File: config.mk
export PLATFORM = ihp-sg13g2
export DESIGN_NAME = ftdi_tx_pattern_gen
export DESIGN_NICKNAME = d
export VERILOG_FILES = /design/src/rtl/ftdi_tx_pattern_gen.sv
export SDC_FILE = /design/constraint.sdc
export NUM_CORES = 1
export LEC_CHECK = 0
export ABC_AREA = 1
export BUFFER_PORTS_ARGS = -buffer_cell sg13g2_buf_2
export CORE_ASPECT_RATIO = 2
export CORE_MARGIN = 25
export CORE_UTILIZATION = 58
export CTS_BUF_LIST = sg13g2_buf_2
export DETAILED_ROUTE_END_ITERATION = 8
export PLACE_DENSITY = 0.83
export SETUP_SLACK_MARGIN = 0.3
export SYNTH_ARGS = -nofsm -noshare
export SYNTH_HDL_FRONTEND = slang
export SYNTH_SLANG_ARGS = --single-unit
File: constraint.sdc
create_clock -name tx_clk -period 3.8 [get_ports tx_clk]
set_input_delay 0.19 -clock tx_clk [delete_from_list [all_inputs] [get_ports tx_clk]]
set_output_delay 0.19 -clock tx_clk [all_outputs]
set_load 0.01 [all_outputs]
File: src/rtl/ftdi_tx_pattern_gen.sv
// AXI4-Stream packet source for the FT60x transmit path: emits runtime-configured
// packets whose byte j of packet p is (p + j) mod 256, for host throughput/integrity tests.
module ftdi_tx_pattern_gen #(
    parameter int S_TDATA_WIDTH = 4,
    parameter int LEN_WIDTH     = 16,
    parameter int CNT_WIDTH     = 32
) (
    input  logic                         tx_clk,
    input  logic                         tx_rstn,
    input  logic                         cfg_start,
    input  logic                         cfg_stop,
    input  logic [LEN_WIDTH-1:0]         cfg_pkt_len,
    input  logic [15:0]                  cfg_pkt_num,
    input  logic [7:0]                   cfg_gap,
    output logic                         m_axis_tvalid,
    input  logic                         m_axis_tready,
    output logic [S_TDATA_WIDTH*8-1:0]   m_axis_tdata,
    output logic [S_TDATA_WIDTH-1:0]     m_axis_tkeep,
    output logic [S_TDATA_WIDTH-1:0]     m_axis_tstrb,
    output logic                         m_axis_tlast,
    output logic                         busy,
    output logic                         done,
    output logic [CNT_WIDTH-1:0]         pkt_sent_cnt
);

    localparam int W = S_TDATA_WIDTH;

    typedef enum logic [1:0] {
        S_IDLE,
        S_SEND,
        S_GAP
    } state_t;

    state_t                 r_state,    w_state;
    logic [LEN_WIDTH-1:0]   r_lastBeat, w_lastBeat;
    logic [LEN_WIDTH-1:0]   r_rem,      w_rem;
    logic [LEN_WIDTH-1:0]   r_beat,     w_beat;
    logic [15:0]            r_num,      w_num;
    logic [7:0]             r_gap,      w_gap;
    logic [7:0]             r_gapCnt,   w_gapCnt;
    logic [15:0]            r_p,        w_p;
    logic [CNT_WIDTH-1:0]   r_cnt,      w_cnt;
    logic                   r_stop,     w_stop;
    logic                   r_done,     w_done;

    logic [LEN_WIDTH-1:0]   w_cfgLastBeat;
    logic [LEN_WIDTH-1:0]   w_cfgRem;
    logic [CNT_WIDTH-1:0]   w_cntInc;
    logic [7:0]             w_beatBase;
    logic                   w_valid;
    logic                   w_isLast;
    logic                   w_stopReq;
    logic [W*8-1:0]         w_tdata;
    logic [W-1:0]           w_tkeep;

    // Beat count and last-beat remainder are derived once at start so the run ignores later cfg changes.
    assign w_cfgLastBeat = (cfg_pkt_len - LEN_WIDTH'(1)) / LEN_WIDTH'(W);
    assign w_cfgRem      = cfg_pkt_len % LEN_WIDTH'(W);
    assign w_cntInc      = r_cnt + CNT_WIDTH'(1);
    assign w_beatBase    = 8'(r_beat * LEN_WIDTH'(W));
    assign w_valid       = (r_state == S_SEND);
    assign w_isLast      = w_valid && (r_beat == r_lastBeat);
    assign w_stopReq     = r_stop || cfg_stop;

    always_ff @(posedge tx_clk or negedge tx_rstn) begin
        if (!tx_rstn) begin
            r_state    <= S_IDLE;
            r_lastBeat <= '0;
            r_rem      <= '0;
            r_beat     <= '0;
            r_num      <= '0;
            r_gap      <= '0;
            r_gapCnt   <= '0;
            r_p        <= '0;
            r_cnt      <= '0;
            r_stop     <= 1'b0;
            r_done     <= 1'b0;
        end else begin
            r_state    <= w_state;
            r_lastBeat <= w_lastBeat;
            r_rem      <= w_rem;
            r_beat     <= w_beat;
            r_num      <= w_num;
            r_gap      <= w_gap;
            r_gapCnt   <= w_gapCnt;
            r_p        <= w_p;
            r_cnt      <= w_cnt;
            r_stop     <= w_stop;
            r_done     <= w_done;
        end
    end

    always_comb begin
        w_state    = r_state;
        w_lastBeat = r_lastBeat;
        w_rem      = r_rem;
        w_beat     = r_beat;
        w_num      = r_num;
        w_gap      = r_gap;
        w_gapCnt   = r_gapCnt;
        w_p        = r_p;
        w_cnt      = r_cnt;
        w_stop     = r_stop;
        w_done     = 1'b0;

        case (r_state)
            S_IDLE: begin
                if (cfg_start && (cfg_pkt_len != '0)) begin
                    w_state    = S_SEND;
                    w_lastBeat = w_cfgLastBeat;
                    w_rem      = w_cfgRem;
                    w_num      = cfg_pkt_num;
                    w_gap      = cfg_gap;
                    w_beat     = '0;
                    w_p        = '0;
                    w_cnt      = '0;
                    w_stop     = 1'b0;
                end
            end

            S_SEND: begin
                if (cfg_stop) begin
                    w_stop = 1'b1;
                end
                if (m_axis_tready) begin
                    if (r_beat == r_lastBeat) begin
                        w_beat = '0;
                        w_p    = r_p + 16'd1;
                        w_cnt  = w_cntInc;
                        if (w_stopReq || ((r_num != 16'd0) && (w_cntInc == CNT_WIDTH'(r_num)))) begin
                            w_state = S_IDLE;
                            w_done  = 1'b1;
                        end else if (r_gap != 8'd0) begin
                            w_state  = S_GAP;
                            w_gapCnt = r_gap;
                        end
                    end else begin
                        w_beat = r_beat + LEN_WIDTH'(1);
                    end
                end
            end

            S_GAP: begin
                if (cfg_stop) begin
                    w_stop = 1'b1;
                end
                if (r_gapCnt <= 8'd1) begin
                    if (w_stopReq) begin
                        w_state = S_IDLE;
                        w_done  = 1'b1;
                    end else begin
                        w_state = S_SEND;
                    end
                end else begin
                    w_gapCnt = r_gapCnt - 8'd1;
                end
            end

            default: begin
                w_state = S_IDLE;
            end
        endcase
    end

    // Lanes beyond the packet end on the final beat are dropped from keep and zeroed in data.
    always_comb begin
        w_tdata = '0;
        w_tkeep = '0;
        if (w_valid) begin
            for (int k = 0; k < W; k++) begin
                if (!w_isLast || (r_rem == '0) || (LEN_WIDTH'(k) < r_rem)) begin
                    w_tkeep[k]       = 1'b1;
                    w_tdata[k*8 +: 8] = r_p[7:0] + w_beatBase + 8'(k);
                end
            end
        end
    end

    assign m_axis_tvalid = w_valid;
    assign m_axis_tdata  = w_tdata;
    assign m_axis_tkeep  = w_tkeep;
    assign m_axis_tstrb  = w_tkeep;
    assign m_axis_tlast  = w_isLast;
    assign busy          = (r_state != S_IDLE);
    assign done          = r_done;
    assign pkt_sent_cnt  = r_cnt;

endmodule

After elaboration in Yosys (flattened, before gate mapping)
Cells that the tools add are included.

storage, ports and cells
  bits in registers = 116
  input bits = 45
  output and inout bits = 76
  word-level logic and storage cells = 109

cells by class
  add/sub/neg operators = 9
  order comparisons = 5
  equal/unequal tests = 13
  muxes and demuxes = 44
  reduce and logical (&&, ||, !) cells = 27

operators with widths
  kind                   count
  $mux 32                4
  $mux 16                5
  $mux 8                 9
  $pmux 16 s2            2
  $pmux 32 s2            1
  $add 16x1->16 const B  2
  $add 32x1->32 const B  1
  $eq 32x16->1           1
  $reduce_bool 16->1     2
  $add 8x2->8 const B    2
  $eq 16x14->1           1
  $logic_not 16->1       1
  $pmux 8 s2             1
  $sub 16x1->16 const B  1
  $mux 1                 12
  $mux 2                 6
  $ne 2x2->1 const B     5
  $add 8x1->8 const B    1
  $add 8x8->8            1
  $le 8x1->1 const B     1
  $reduce_bool 2->1      4
  $reduce_bool 8->1      1
  $sub 8x1->8 const B    1
  $logic_or 1x1->1       7
  other kinds (18)       26

Longest topological paths before layout
Gate-level depths: netlist of run 1.

  depth in word-level cells = 8
  mapped depth = 31
  mapped depth without buffers = 30

Worst setup path before layout of run 1
No wires, ideal clock.

  path kind = register to register
  start = reg r_cnt[0], in the netlist pkt_sent_cnt[0]
  end = reg r_gapCnt[0]
  library setup time = 121 ps
  data arrival time = 2742 ps
  required time = 3679 ps
  slack = 937 ps
  cell stages (with the launch flop) = 20
  path buffers = 0
  period minus slack after synthesis = 2863 ps
  cells stage by stage = dfrbpq_1 > nand2_2 > nor3_2 > nand4_1 > nor3_2 > nand4_1 > nor3_2 > nand4_1 > nor3_2 > nand4_1 > nor3_2 > nand2_2 > xnor2_1 > nor2_1 > nand3_1 > nand3_1 > nand2_2 > nand2_2 > nand2_2 > nand2_2

between the ends
  word-level cells in the longest chain between the ends = 6

ends and longest elaborated chain
  what                        line  source
  start, declared             42    logic [CNT_WIDTH-1:0] r_cnt, w_cnt;
  start signal, assigned      87    r_cnt <= w_cnt;
  $add 32x1->32               59    assign w_cntInc = r_cnt + CNT_WIDTH'(1);
  $eq 32x16->1                130   if (w_stopReq || ((r_num != 16'd0) && (w_cntInc == CNT_WIDTH'(r_num)))) begin
  $logic_and 1x1->1           130
  $logic_or 1x1->1            130
  $ne 2x2->1 (no line)        n/a
  $reduce_and 6->1 (no line)  n/a
  end signal, assigned        85    r_gapCnt <= w_gapCnt;
  end, declared               40    logic [7:0] r_gapCnt, w_gapCnt;

No other way between the ends.
A chain may end at the register's enable or synchronous reset.

Worst setup path after layout of run 1
  start = reg r_cnt[0], in the netlist pkt_sent_cnt[0]
  end = reg r_gapCnt[6]

The elaborated chain is that of the path after synthesis.

==> impl_metrics.env, run 1 <==
export IMPL_outcome="finished with violations"
export IMPL_violations="max-fanout violations"
export IMPL_worst_pin_slew_ns=0.362
export IMPL_die_y_um=249
export IMPL_syn_area_mm2=0.0115
export IMPL_cts_path_max_buffers=2
export IMPL_io_pins=121
export IMPL_path_class="reg2reg"
export IMPL_peakVddDrop_v=0.00255
export IMPL_dieArea_mm2=0.0373
export IMPL_setup_violations=0
export IMPL_drtPass1Iterations=4
export IMPL_path_clk_slew_ns=0.08
export IMPL_cts_tree="done"
export IMPL_insertion_delay_ns=0.35
export IMPL_yosysUniqueCellTypes=27
export IMPL_power_leakage_nw=438
export IMPL_r2r_start="pkt_sent_cnt[0]"
export IMPL_hpwlAfterDp_um=19800
export IMPL_path_max_fanout=8
export IMPL_initial_utilization_pct=59.3
export IMPL_drc=0
export IMPL_synthToLayoutAreaGrowth_pct=16.3
export IMPL_final_max_slew_viol_count=0
export IMPL_ant_nets=0
export IMPL_globalplace_congestion=0.595
export IMPL_rsz0062_at_grt="no"
export IMPL_grt_pass1_wl_um=36800
export IMPL_first_global_vias=5562
export IMPL_grt_antenna_before_repair=0
export IMPL_hold_start="cfg_pkt_len[15]"
export IMPL_cp_depth=22
export IMPL_skew_ns=0.0171
export IMPL_cpMaxStageDelayCell="dfrbpq_1"
export IMPL_critPathCaptureType="flip-flop"
export IMPL_taps=0
export IMPL_p_per_area_mw_per_mm2=263
export IMPL_crit_path_frequent_cell="nand2_2"
export IMPL_io_buffer_count=120
export IMPL_finalPower_mw=3.52
export IMPL_post_drt_wl_per_cell_um=23.7
export IMPL_rrSetupSlack_ns=0.55
export IMPL_cp_num_buf_inv=2
export IMPL_fin_setup_tns_ns=0
export IMPL_crit_path_max_incr_delay_ns=0.27
export IMPL_cts_sinks=108
export IMPL_grt_max_degree=17
export IMPL_holdPathEnd="r_lastBeat[13]"
export IMPL_crit_family="simple AND/OR/NAND/NOR gates"
export IMPL_hp_class="in2reg"
export IMPL_start_kind="flip-flop"
export IMPL_finalCritPeriodShare_pct=85.5
export IMPL_ys_ff_latch=108
export IMPL_crit_chain="nand2_2, nor3_2, nand4_1, nor3_2, nand4_1, nor3_2, nand4_1, nor3_2, nand4_1, buf_2, nor3_2, nand2_2, nand2_1, nand3_1, nor2_1, nand3_1, nand3_1, nand2_2, nand2_2, buf_2, nand2_2, nand2_2"
export IMPL_reg2reg_depth=22
export IMPL_synthCells=842
export IMPL_max_freq_mhz=308
export IMPL_diodes=0
export IMPL_cts_made_buffers=17
export IMPL_cap_violations=0
export IMPL_syn_area_per_cell_um2=13.7
export IMPL_drive_above_1_share_pct=16.2
export IMPL_worstPathRequired_ns=4.03
export IMPL_drt_iter0_drc=424
export IMPL_fin_crit_ns=3.25
export IMPL_drv_fanout=1
export IMPL_syn_nets=887
export IMPL_wirelength_um=24500
export IMPL_grt_usage_pct=8.80
export IMPL_holdPathStages=3
export IMPL_yosysWarnings=1
export IMPL_cts_max_level=4
export IMPL_fin_nets=1076
export IMPL_root_buffer="buf_2"
export IMPL_critical_path_arrival_ns=3.48
export IMPL_hold_violations=0
export IMPL_dieWidth_um=150
export IMPL_rows=52
export IMPL_rr_endpoint="r_gapCnt[6]"
export IMPL_coreArea_mm2=0.0194
export IMPL_seq_area_frac_synth_pct=45.9
export IMPL_vias_per_cell=5.89
export IMPL_vias=6081
export IMPL_relSlewSlack_pct=85.6
export IMPL_grt_overflow=0
layout make-up:
cell class / count / area (um^2)
Inverter: 113 / 617
Fill cell: 1007 / 6040
Clock inverter: 4 / 21.8
Multi-Input combinational cell: 591 / 5390
Clock buffer: 17 / 154
Sequential cell: 108 / 5290
Timing Repair Buffer: 200 / 1920
Yosys cell counts:
master / number / area (um^2)
nor2_1: 128 / 929
nand2_1: 124 / 900
inv_1: 112 / 610
dfrbpq_1: 108 / 5290
o21ai_1: 76 / 689
nor3_1: 40 / 363
a21oi_1: 38 / 345
nand3_1: 34 / 308
xnor2_1: 30 / 435
buf_1: 29 / 210
nand2_2: 21 / 229
nand4_1: 17 / 185
xor2_1: 15 / 218
nor2b_1: 13 / 118
nand2b_1: 12 / 109
mux2_1: 9 / 163
a22oi_1: 7 / 75.9
and2_1: 6 / 54.4
nor3_2: 5 / 81.6
nor4_1: 5 / 54.4
a21o_1: 3 / 38.1
and3_1: 3 / 38.1
nand3b_1: 3 / 38.1
buf_2: 1 / 9.07
inv_2: 1 / 7.26
nor2_2: 1 / 10.9
or2_1: 1 / 9.07
worst min-delay path, cell delays in order:
cell and delay (ns):
buf_2 0.06, nand4_1 0.06, o21ai_1 0.05
placed cells by master, fill, tap and decap left out, drive strengths merged:
master       count
or2              1
nand3b           3
dlygate4sd3     27
buf            190
nand3           34
nor3            45
a21oi           38
and3             3
and2             6
xor2            15
nand4           17
o21ai           76
inv            117
nand2b          12
nor2b           13
mux2             9
dfrbpq         108
nor4             5
nor2           129
xnor2           30
nand2          145
a22oi            7
a21o             3
sequential cells by signal (all words and copies together) (netlist names):
register and flops:
r_num 16, done 1, r_gap 8, r_gapCnt 8
r_stop 1, r_p 8, r_lastBeat 14, r_state 2
r_beat 16, r_rem 2, pkt_sent_cnt 32
per-layer routing:
metal	up-vias	GRT usage, %	routed length [um]
Metal5	-	0	18
Metal3	222	12.1	9850
Metal2	2691	24.4	13300
Metal1	3166	-	-
Metal4	2	0.0369	1310
repair_timing:
item / CTS / global route
endpoints found under the hold margin: 15 / 12
resized for setup: 0 / 1
hold buffers: 15 / 12
setup buffers: 1 / 4
setup endpoints to repair: 2 / 9
pin swaps: 1 / 3
per-stage QoR:
stage                     std cells  area, um^2  utilization [%]  hold slack (ns)  worst slack, ns
after detailed placement        980       12700             65.5            0.282            0.336
after global placement          980       12700             65.5            0.276            0.473
final                          1033       13400             68.9           0.0564            0.553
after global routing           1033       13400             68.9          0.00944            0.286
after CTS                      1017       13200             67.7          0.00183            0.422
after floorplan                 842       11500                -            0.263            0.937
cells by family after synthesis:
family / count (synthesis) / share of synthesized area, %
AND/OR/NAND/NOR: 413 / 29.8
flip-flops: 108 / 45.9
multiplexers: 9 / 1.42
XOR/XNOR: 45 / 5.67
AO/OA/AOI/OAI: 124 / 9.97
buffers and inverters: 143 / 7.26
power breakdown:
| group | switching (mW) | total, mW | internal, mW |
|---|---|---|---|
| sequential | 0.145 | 2.06 | 1.91 |
| combinational | 0.709 | 1.15 | 0.439 |
| clock | 0.221 | 0.312 | 0.0909 |
worst max path at each step:
| stage | slack [ns] | to | startpoint |
|---|---|---|---|
| after floorplan | 0.94 | r_gapCnt[0] | pkt_sent_cnt[0] |
| after global placement | 0.47 | r_gapCnt[0] | pkt_sent_cnt[0] |
| after detailed placement | 0.34 | r_gapCnt[6] | pkt_sent_cnt[0] |
| after CTS | 0.42 | r_gapCnt[6] | pkt_sent_cnt[0] |
| after global routing | 0.29 | r_gapCnt[6] | pkt_sent_cnt[0] |
| final | 0.55 | r_gapCnt[6] | pkt_sent_cnt[0] |
No activity file was read; power rests on OpenSTA's default activity.
==> run 2, diff against run 1 <==
--- a/config.mk
+++ b/config.mk
@@ -17,3 +17,4 @@
 export SYNTH_ARGS = -nofsm -noshare
 export SYNTH_HDL_FRONTEND = slang
 export SYNTH_SLANG_ARGS = --single-unit
+export TNS_END_PERCENT = 30
==> constraint.sdc (replaced) <==
create_clock -name tx_clk -period 3.6 [get_ports tx_clk]
set_input_delay 0.18 -clock tx_clk [delete_from_list [all_inputs] [get_ports tx_clk]]
set_output_delay 0.18 -clock tx_clk [all_outputs]
set_load 0.01 [all_outputs]
==> run 2 against run 1 <==
The flow still finishes with violations (max-fanout violations). Non-clock buffer count up 12. Cell area is 0.93% higher. Worst hold slack lost 0.0050 ns. Routed wire length about the same. Register-to-register slack worse by 0.03 ns. Worst setup slack worse by 0.029 ns.
==> impl_metrics.env, run 2 (synthesis gave the netlist of run 1 again) <==
export IMPL_final_cell_mix="140 x buf_2, 128 x nor2_1, 124 x nand2_1"
export IMPL_critPathCaptureType="flip-flop"
export IMPL_pwr_share_comb_pct=32.7
export IMPL_hp_class="in2reg"
export IMPL_grt_overflow=0
export IMPL_final_max_slew_viol_count=0
export IMPL_grt_pass1_wl_um=37300
export IMPL_start_kind="flip-flop"
export IMPL_dieWidth_um=150
export IMPL_worst_pin_slew_ns=0.350
export IMPL_post_drt_wl_per_cell_um=23.4
export IMPL_grt_usage_pct=8.91
export IMPL_root_buffer="buf_2"
export IMPL_wirelength_um=24500
export IMPL_cts_path_max_buffers=2
export IMPL_cts_made_buffers=17
export IMPL_fin_setup_tns_ns=0
export IMPL_finalCritPeriodShare_pct=85.5
export IMPL_cap_violations=0
export IMPL_p_per_area_mw_per_mm2=275
export IMPL_cts_sinks=108
export IMPL_clock_power_share_pct=9.1
export IMPL_io_pins=121
export IMPL_violations="max-fanout violations"
export IMPL_rows=52
export IMPL_skew_ns=0.0180
export IMPL_p_sw_share_pct=30.6
export IMPL_die_y_um=249
export IMPL_power_frac_seq_pct=58.3
export IMPL_coreArea_mm2=0.0194
export IMPL_worstPathRequired_ns=3.85
export IMPL_drt_iter0_drc=406
export IMPL_drc=0
export IMPL_final_cell_area_mm2=0.0135
export IMPL_drv_fanout=1
export IMPL_rsz0062_at_grt="no"
export IMPL_drive_above_1_share_pct=16.3
export IMPL_insertion_delay_ns=0.36
export IMPL_largest_reg_flops=32
export IMPL_setup_violations=0
export IMPL_drtPass1Iterations=4
export IMPL_synthToLayoutAreaGrowth_pct=17.4
export IMPL_diodes=0
export IMPL_seq_area_mm2=0.00529
export IMPL_vias_per_cell=5.84
export IMPL_hpwlAfterDp_um=19800
export IMPL_path_clk_slew_ns=0.09
export IMPL_io_buffer_count=120
export IMPL_cts_tree="done"
export IMPL_dieArea_mm2=0.0373
export IMPL_grt_max_degree=17
export IMPL_critical_path_arrival_ns=3.32
export IMPL_p_switching_mw=1.14
export IMPL_first_global_vias=5630
export IMPL_cts_max_level=4
export IMPL_hold_violations=0
export IMPL_path_max_fanout=8
export IMPL_ant_nets=0
export IMPL_power_leakage_nw=439
export IMPL_place_area_mm2=0.0128
export IMPL_fin_nets=1088
export IMPL_peakVddDrop_v=0.00313
export IMPL_initial_utilization_pct=59.3
export IMPL_layout_commonest_cell="buf_2"
export IMPL_vias=6099
export IMPL_path_class="reg2reg"
export IMPL_grt_antenna_before_repair=0
export IMPL_globalplace_congestion=0.592
export IMPL_max_freq_mhz=325
export IMPL_multi_input_area_mm2=0.00539
export IMPL_power_internal_mw=2.58
export IMPL_outcome="finished with violations"
export IMPL_fin_crit_ns=3.08
export IMPL_nFillCells=974
export IMPL_relSlewSlack_pct=86.0
export IMPL_taps=0
## run 2: worst max-delay path, stage by stage, from the launching register on
cell	delay [ns]
dfrbpq_1	0.25
nand2_2	0.09
nor3_2	0.14
nand4_1	0.17
nor3_2	0.18
nand4_1	0.16
buf_2	0.12
nor3_2	0.10
nand4_1	0.19
nor3_2	0.15
nand4_1	0.17
nor3_2	0.21
buf_1	0.12
nand2b_1	0.06
nand2_1	0.04
nand2_1	0.07
nor2b_1	0.08
nand3_1	0.05
buf_4	0.10
nand3_1	0.09
nand2_2	0.06
buf_1	0.17
nand3_1	0.13
nand2_2	0.05
## run 2: power groups by stage
| stage | registers, mW | clock network (mW) | logic (mW) |
|---|---|---|---|
| global placement | 2.20 | 0 | 1.16 |
| detailed placement | 2.21 | 0 | 1.18 |
| global route | 2.19 | 0.386 | 1.35 |
| finish | 2.17 | 0.338 | 1.22 |
| floorplan | 2.16 | 0 | 0.803 |
| CTS | 2.17 | 0.344 | 1.20 |
## run 2: routing by layer
metal / GRT usage [%] / share of wire, % / wire [um]
Metal5: 0 / 0 / 0
Metal4: 0.184 / 4.5 / 1110
Metal3: 12.1 / 40 / 9810
Metal2: 24.8 / 55 / 13600
## run 2: worst paths after layout
| path | cells after the start | startpoint | end | slack [ns] |
|---|---|---|---|---|
| min in group asynchronous | 2 | tx_rstn | pkt_sent_cnt[8] | 0.41 |
| max in group asynchronous | 5 | tx_rstn | r_beat[5] | 2.44 |
| max | 23 | pkt_sent_cnt[1] | r_gapCnt[6] | 0.52 |
| min reg2reg | 2 | r_stop | r_stop | 0.31 |
| min | 3 | cfg_pkt_len[9] | r_lastBeat[7] | 0.05 |
| max reg2reg | 23 | pkt_sent_cnt[1] | r_gapCnt[6] | 0.52 |
## run 2: final cells by class
type                    count  area share (%)
repair buffers            212            15.1
flip-flops and latches    108            39.1
clock buffers              17            1.14
clock inverters             4           0.161
multi-input cells         591            39.9
inverters                 113            4.56
## run 2: through the flow
| stage | power (mW) | instances | util, % | setup slack (ns) | hold slack, ns |
|---|---|---|---|---|---|
| 3_3_place_gp | 3.37 | 982 | 65.6 | 0.374 | 0.275 |
| 2_1_floorplan | 2.96 | 842 | - | 0.737 | 0.263 |
| 6_report | 3.72 | 1045 | 69.6 | 0.524 | 0.0514 |
| 5_1_grt | 3.93 | 1045 | 69.6 | 0.305 | 0.00459 |
| 4_1_cts | 3.71 | 1026 | 68.4 | 0.364 | 0.000277 |
| 3_5_place_dp | 3.39 | 982 | 65.6 | 0.262 | 0.287 |
## run 2: what timing repair did
| action | 4_1_cts | 5_1_grt |
|---|---|---|
| hold endpoints to repair | 22 | 7 |
| gates resized for setup | 0 | 2 |
| hold buffers | 22 | 8 |
| endpoints found under the setup margin | 8 | 11 |
| setup buffers | 1 | 11 |
| pin swaps | 1 | 5 |
==> run 3, diff against run 2 <==
--- a/config.mk
+++ b/config.mk
@@ -7,12 +7,15 @@
 export LEC_CHECK = 0
 export ABC_AREA = 1
 export BUFFER_PORTS_ARGS = -buffer_cell sg13g2_buf_2
+export CELL_PAD_IN_SITES_DETAIL_PLACEMENT = 0
+export CELL_PAD_IN_SITES_GLOBAL_PLACEMENT = 1
 export CORE_ASPECT_RATIO = 2
 export CORE_MARGIN = 25
-export CORE_UTILIZATION = 58
+export CORE_UTILIZATION = 45
 export CTS_BUF_LIST = sg13g2_buf_2
+export CTS_CLUSTER_SIZE = 4
 export DETAILED_ROUTE_END_ITERATION = 8
-export PLACE_DENSITY = 0.83
+export PLACE_DENSITY_LB_ADDON = 0.1
 export SETUP_SLACK_MARGIN = 0.3
 export SYNTH_ARGS = -nofsm -noshare
 export SYNTH_HDL_FRONTEND = slang
==> run 3 against run 2 <==
The run still ends with max-fanout violations unresolved. Critical endpoint is now r_gapCnt[1]. Fmax rose by 0.32%. Critical path depth unchanged. Sequential power hardly changed. Worst setup slack improved by 0.0098 ns. Register-to-register slack barely moved. Clock power up 4%. Total power increased by 1.3%. Die area up 21%.
==> impl_metrics.env, run 3 (synthesis gave the netlist of run 1 again) <==
export IMPL_drc=0
export IMPL_peakVddDrop_v=0.00298
export IMPL_taps=0
export IMPL_busiest_layer="Metal2"
export IMPL_cts_sinks=108
export IMPL_die_y_um=276
export IMPL_ant_nets=0
export IMPL_crit_path_frequent_cell="nand2_2"
export IMPL_violations="max-fanout violations"
export IMPL_grt_antenna_before_repair=0
export IMPL_dpl_worst_slack_ns=0.307
export IMPL_dieArea_mm2=0.0451
export IMPL_post_drt_wl_per_cell_um=25.8
export IMPL_setup_ws_ns=0.534
export IMPL_final_max_slew_viol_count=0
export IMPL_nFillCells=1470
export IMPL_setup_violations=0
export IMPL_io_pins=121
export IMPL_vias_per_cell=5.82
export IMPL_drive_above_1_share_pct=16.3
export IMPL_layout_commonest_cell="buf_2"
export IMPL_max_freq_mhz=326
export IMPL_cts_max_level=4
export IMPL_hp_class="in2reg"
export IMPL_crit_chain="nand2_2, nor3_2, nand4_1, nor3_2, nand4_1, nor3_2, nand4_1, nor3_2, buf_1, nand3_1, nor2b_1, nand3b_1, nand2_1, nand3_1, nor2_1, nand3_1, buf_4, nand3_1, nand2_2, nand2_2, buf_4, nand2_2, nand2_2"
export IMPL_largest_reg_flops=32
export IMPL_critPathCaptureType="flip-flop"
export IMPL_rsz0062_at_grt="yes"
export IMPL_diodes=0
export IMPL_critical_path_arrival_ns=3.30
export IMPL_grt_pass1_wl_um=41500
export IMPL_first_global_vias=5954
export IMPL_grtUsagemetal4_pct=0
export IMPL_initial_utilization_pct=46.0
export IMPL_cap_violations=0
export IMPL_hpwlAfterDp_um=22300
export IMPL_drt_iter0_drc=287
export IMPL_drv_fanout=1
export IMPL_vias=6107
export IMPL_hold_violations=0
export IMPL_drtPass1Iterations=4
export IMPL_rrSetupSlack_ns=0.53
export IMPL_cts_path_max_buffers=2
export IMPL_path_max_fanout=8
export IMPL_fin_crit_ns=3.07
export IMPL_finalCritPeriodShare_pct=85.2
export IMPL_worst_hold_slack_ns=0.0706
export IMPL_power_leakage_nw=773
export IMPL_outcome="finished with violations"
export IMPL_path_class="reg2reg"
export IMPL_p_per_area_mw_per_mm2=278
export IMPL_rows=59
export IMPL_root_buffer="buf_2"
export IMPL_dieWidth_um=163
export IMPL_grtUsagemetal2_pct=22.2
export IMPL_globalplace_congestion=0.581
export IMPL_cpMaxStageDelayCell="dfrbpq_2"
export IMPL_io_buffer_count=120
export IMPL_coreArea_mm2=0.0250
export IMPL_final_cell_mix="139 x buf_2, 127 x nor2_1, 124 x nand2_1"
export IMPL_worst_pin_slew_ns=0.342
export IMPL_final_util_pct=54.2
export IMPL_grt_max_degree=17
export IMPL_grt_overflow=0
export IMPL_relSlewSlack_pct=86.4
export IMPL_synthToLayoutAreaGrowth_pct=17.8
export IMPL_skew_ns=0.0152
export IMPL_cts_tree="done"
export IMPL_fin_nets=1092
export IMPL_wirelength_um=27000
export IMPL_fin_setup_tns_ns=0
export IMPL_worstPathRequired_ns=3.83
export IMPL_path_clk_slew_ns=0.09
export IMPL_grt_usage_pct=8.16
export IMPL_metal3_usage_pct=11.6
export IMPL_crit_path_max_incr_delay_ns=0.23
export IMPL_cts_made_buffers=17
export IMPL_start_kind="flip-flop"
export IMPL_insertion_delay_ns=0.35
run 3: cell count changes in the layout (fill, tap and decap cells not counted):
cell           before  now
buf_1              58   61
buf_2             140  139
buf_4               1    2
dlygate4sd3_1      30   31
nor2_1            128  127
nor2_2              1    2
run 3: worst paths after layout:
kind / cells after the start / from / end
setup reg to reg: 23 / pkt_sent_cnt[1] / r_gapCnt[1]
hold / removal: 3 / cfg_pkt_len[5] / r_lastBeat[3]
hold reg to reg: 1 / r_beat[15] / r_beat[15]
min in group asynchronous: 2 / tx_rstn / r_num[12]
max in group asynchronous: 5 / tx_rstn / pkt_sent_cnt[30]
setup / recovery: 23 / pkt_sent_cnt[1] / r_gapCnt[1]
run 3: worst max-delay path: cells and delay by family (launching register included):
family	cells	cell delay, ns
and+or+nand+nor	20	2.34
buffers and inverters	3	0.36
DFF	1	0.23
run 3: per-stage QoR:
step | cell area [um^2] | power (mW) | cells
after floorplan | 11500 | 2.96 | 842
after global placement | 12800 | 3.41 | 987
after detailed placement | 12800 | 3.44 | 987
after CTS | 13300 | 3.79 | 1031
after global routing | 13600 | 4.01 | 1049
final | 13600 | 3.77 | 1049
run 3: cell type report:
| type | count | area, um^2 | share of cell area, % |
|---|---|---|---|
| clock buffer | 17 | 154 | 1.14 |
| multi-input combinational | 591 | 5400 | 39.8 |
| timing repair buffer | 216 | 2080 | 15.4 |
| inverter | 113 | 617 | 4.55 |
| sequential | 108 | 5290 | 39.0 |
| clock inverter | 4 | 21.8 | 0.160 |
run 3: what timing repair did:
item | in CTS | in global routing
setup buffers | 0 | 10
hold endpoints to repair | 23 | 8
setup endpoints to repair | 0 | 16
resized for setup | 0 | 4
hold buffers | 23 | 8
run 3: metal layers:
layer	vias to the layer above	wire (um)	share of wire, %
Metal1	3197	-	-
Metal2	2781	15300	57
Metal3	129	11000	41
Metal4	0	789	2.9
Metal5	-	0	0
run 3: power breakdown:
| group | switching, mW | internal (mW) |
|---|---|---|
| Combinational | 0.772 | 0.477 |
| Sequential | 0.152 | 2.02 |
| Clock | 0.256 | 0.0963 |
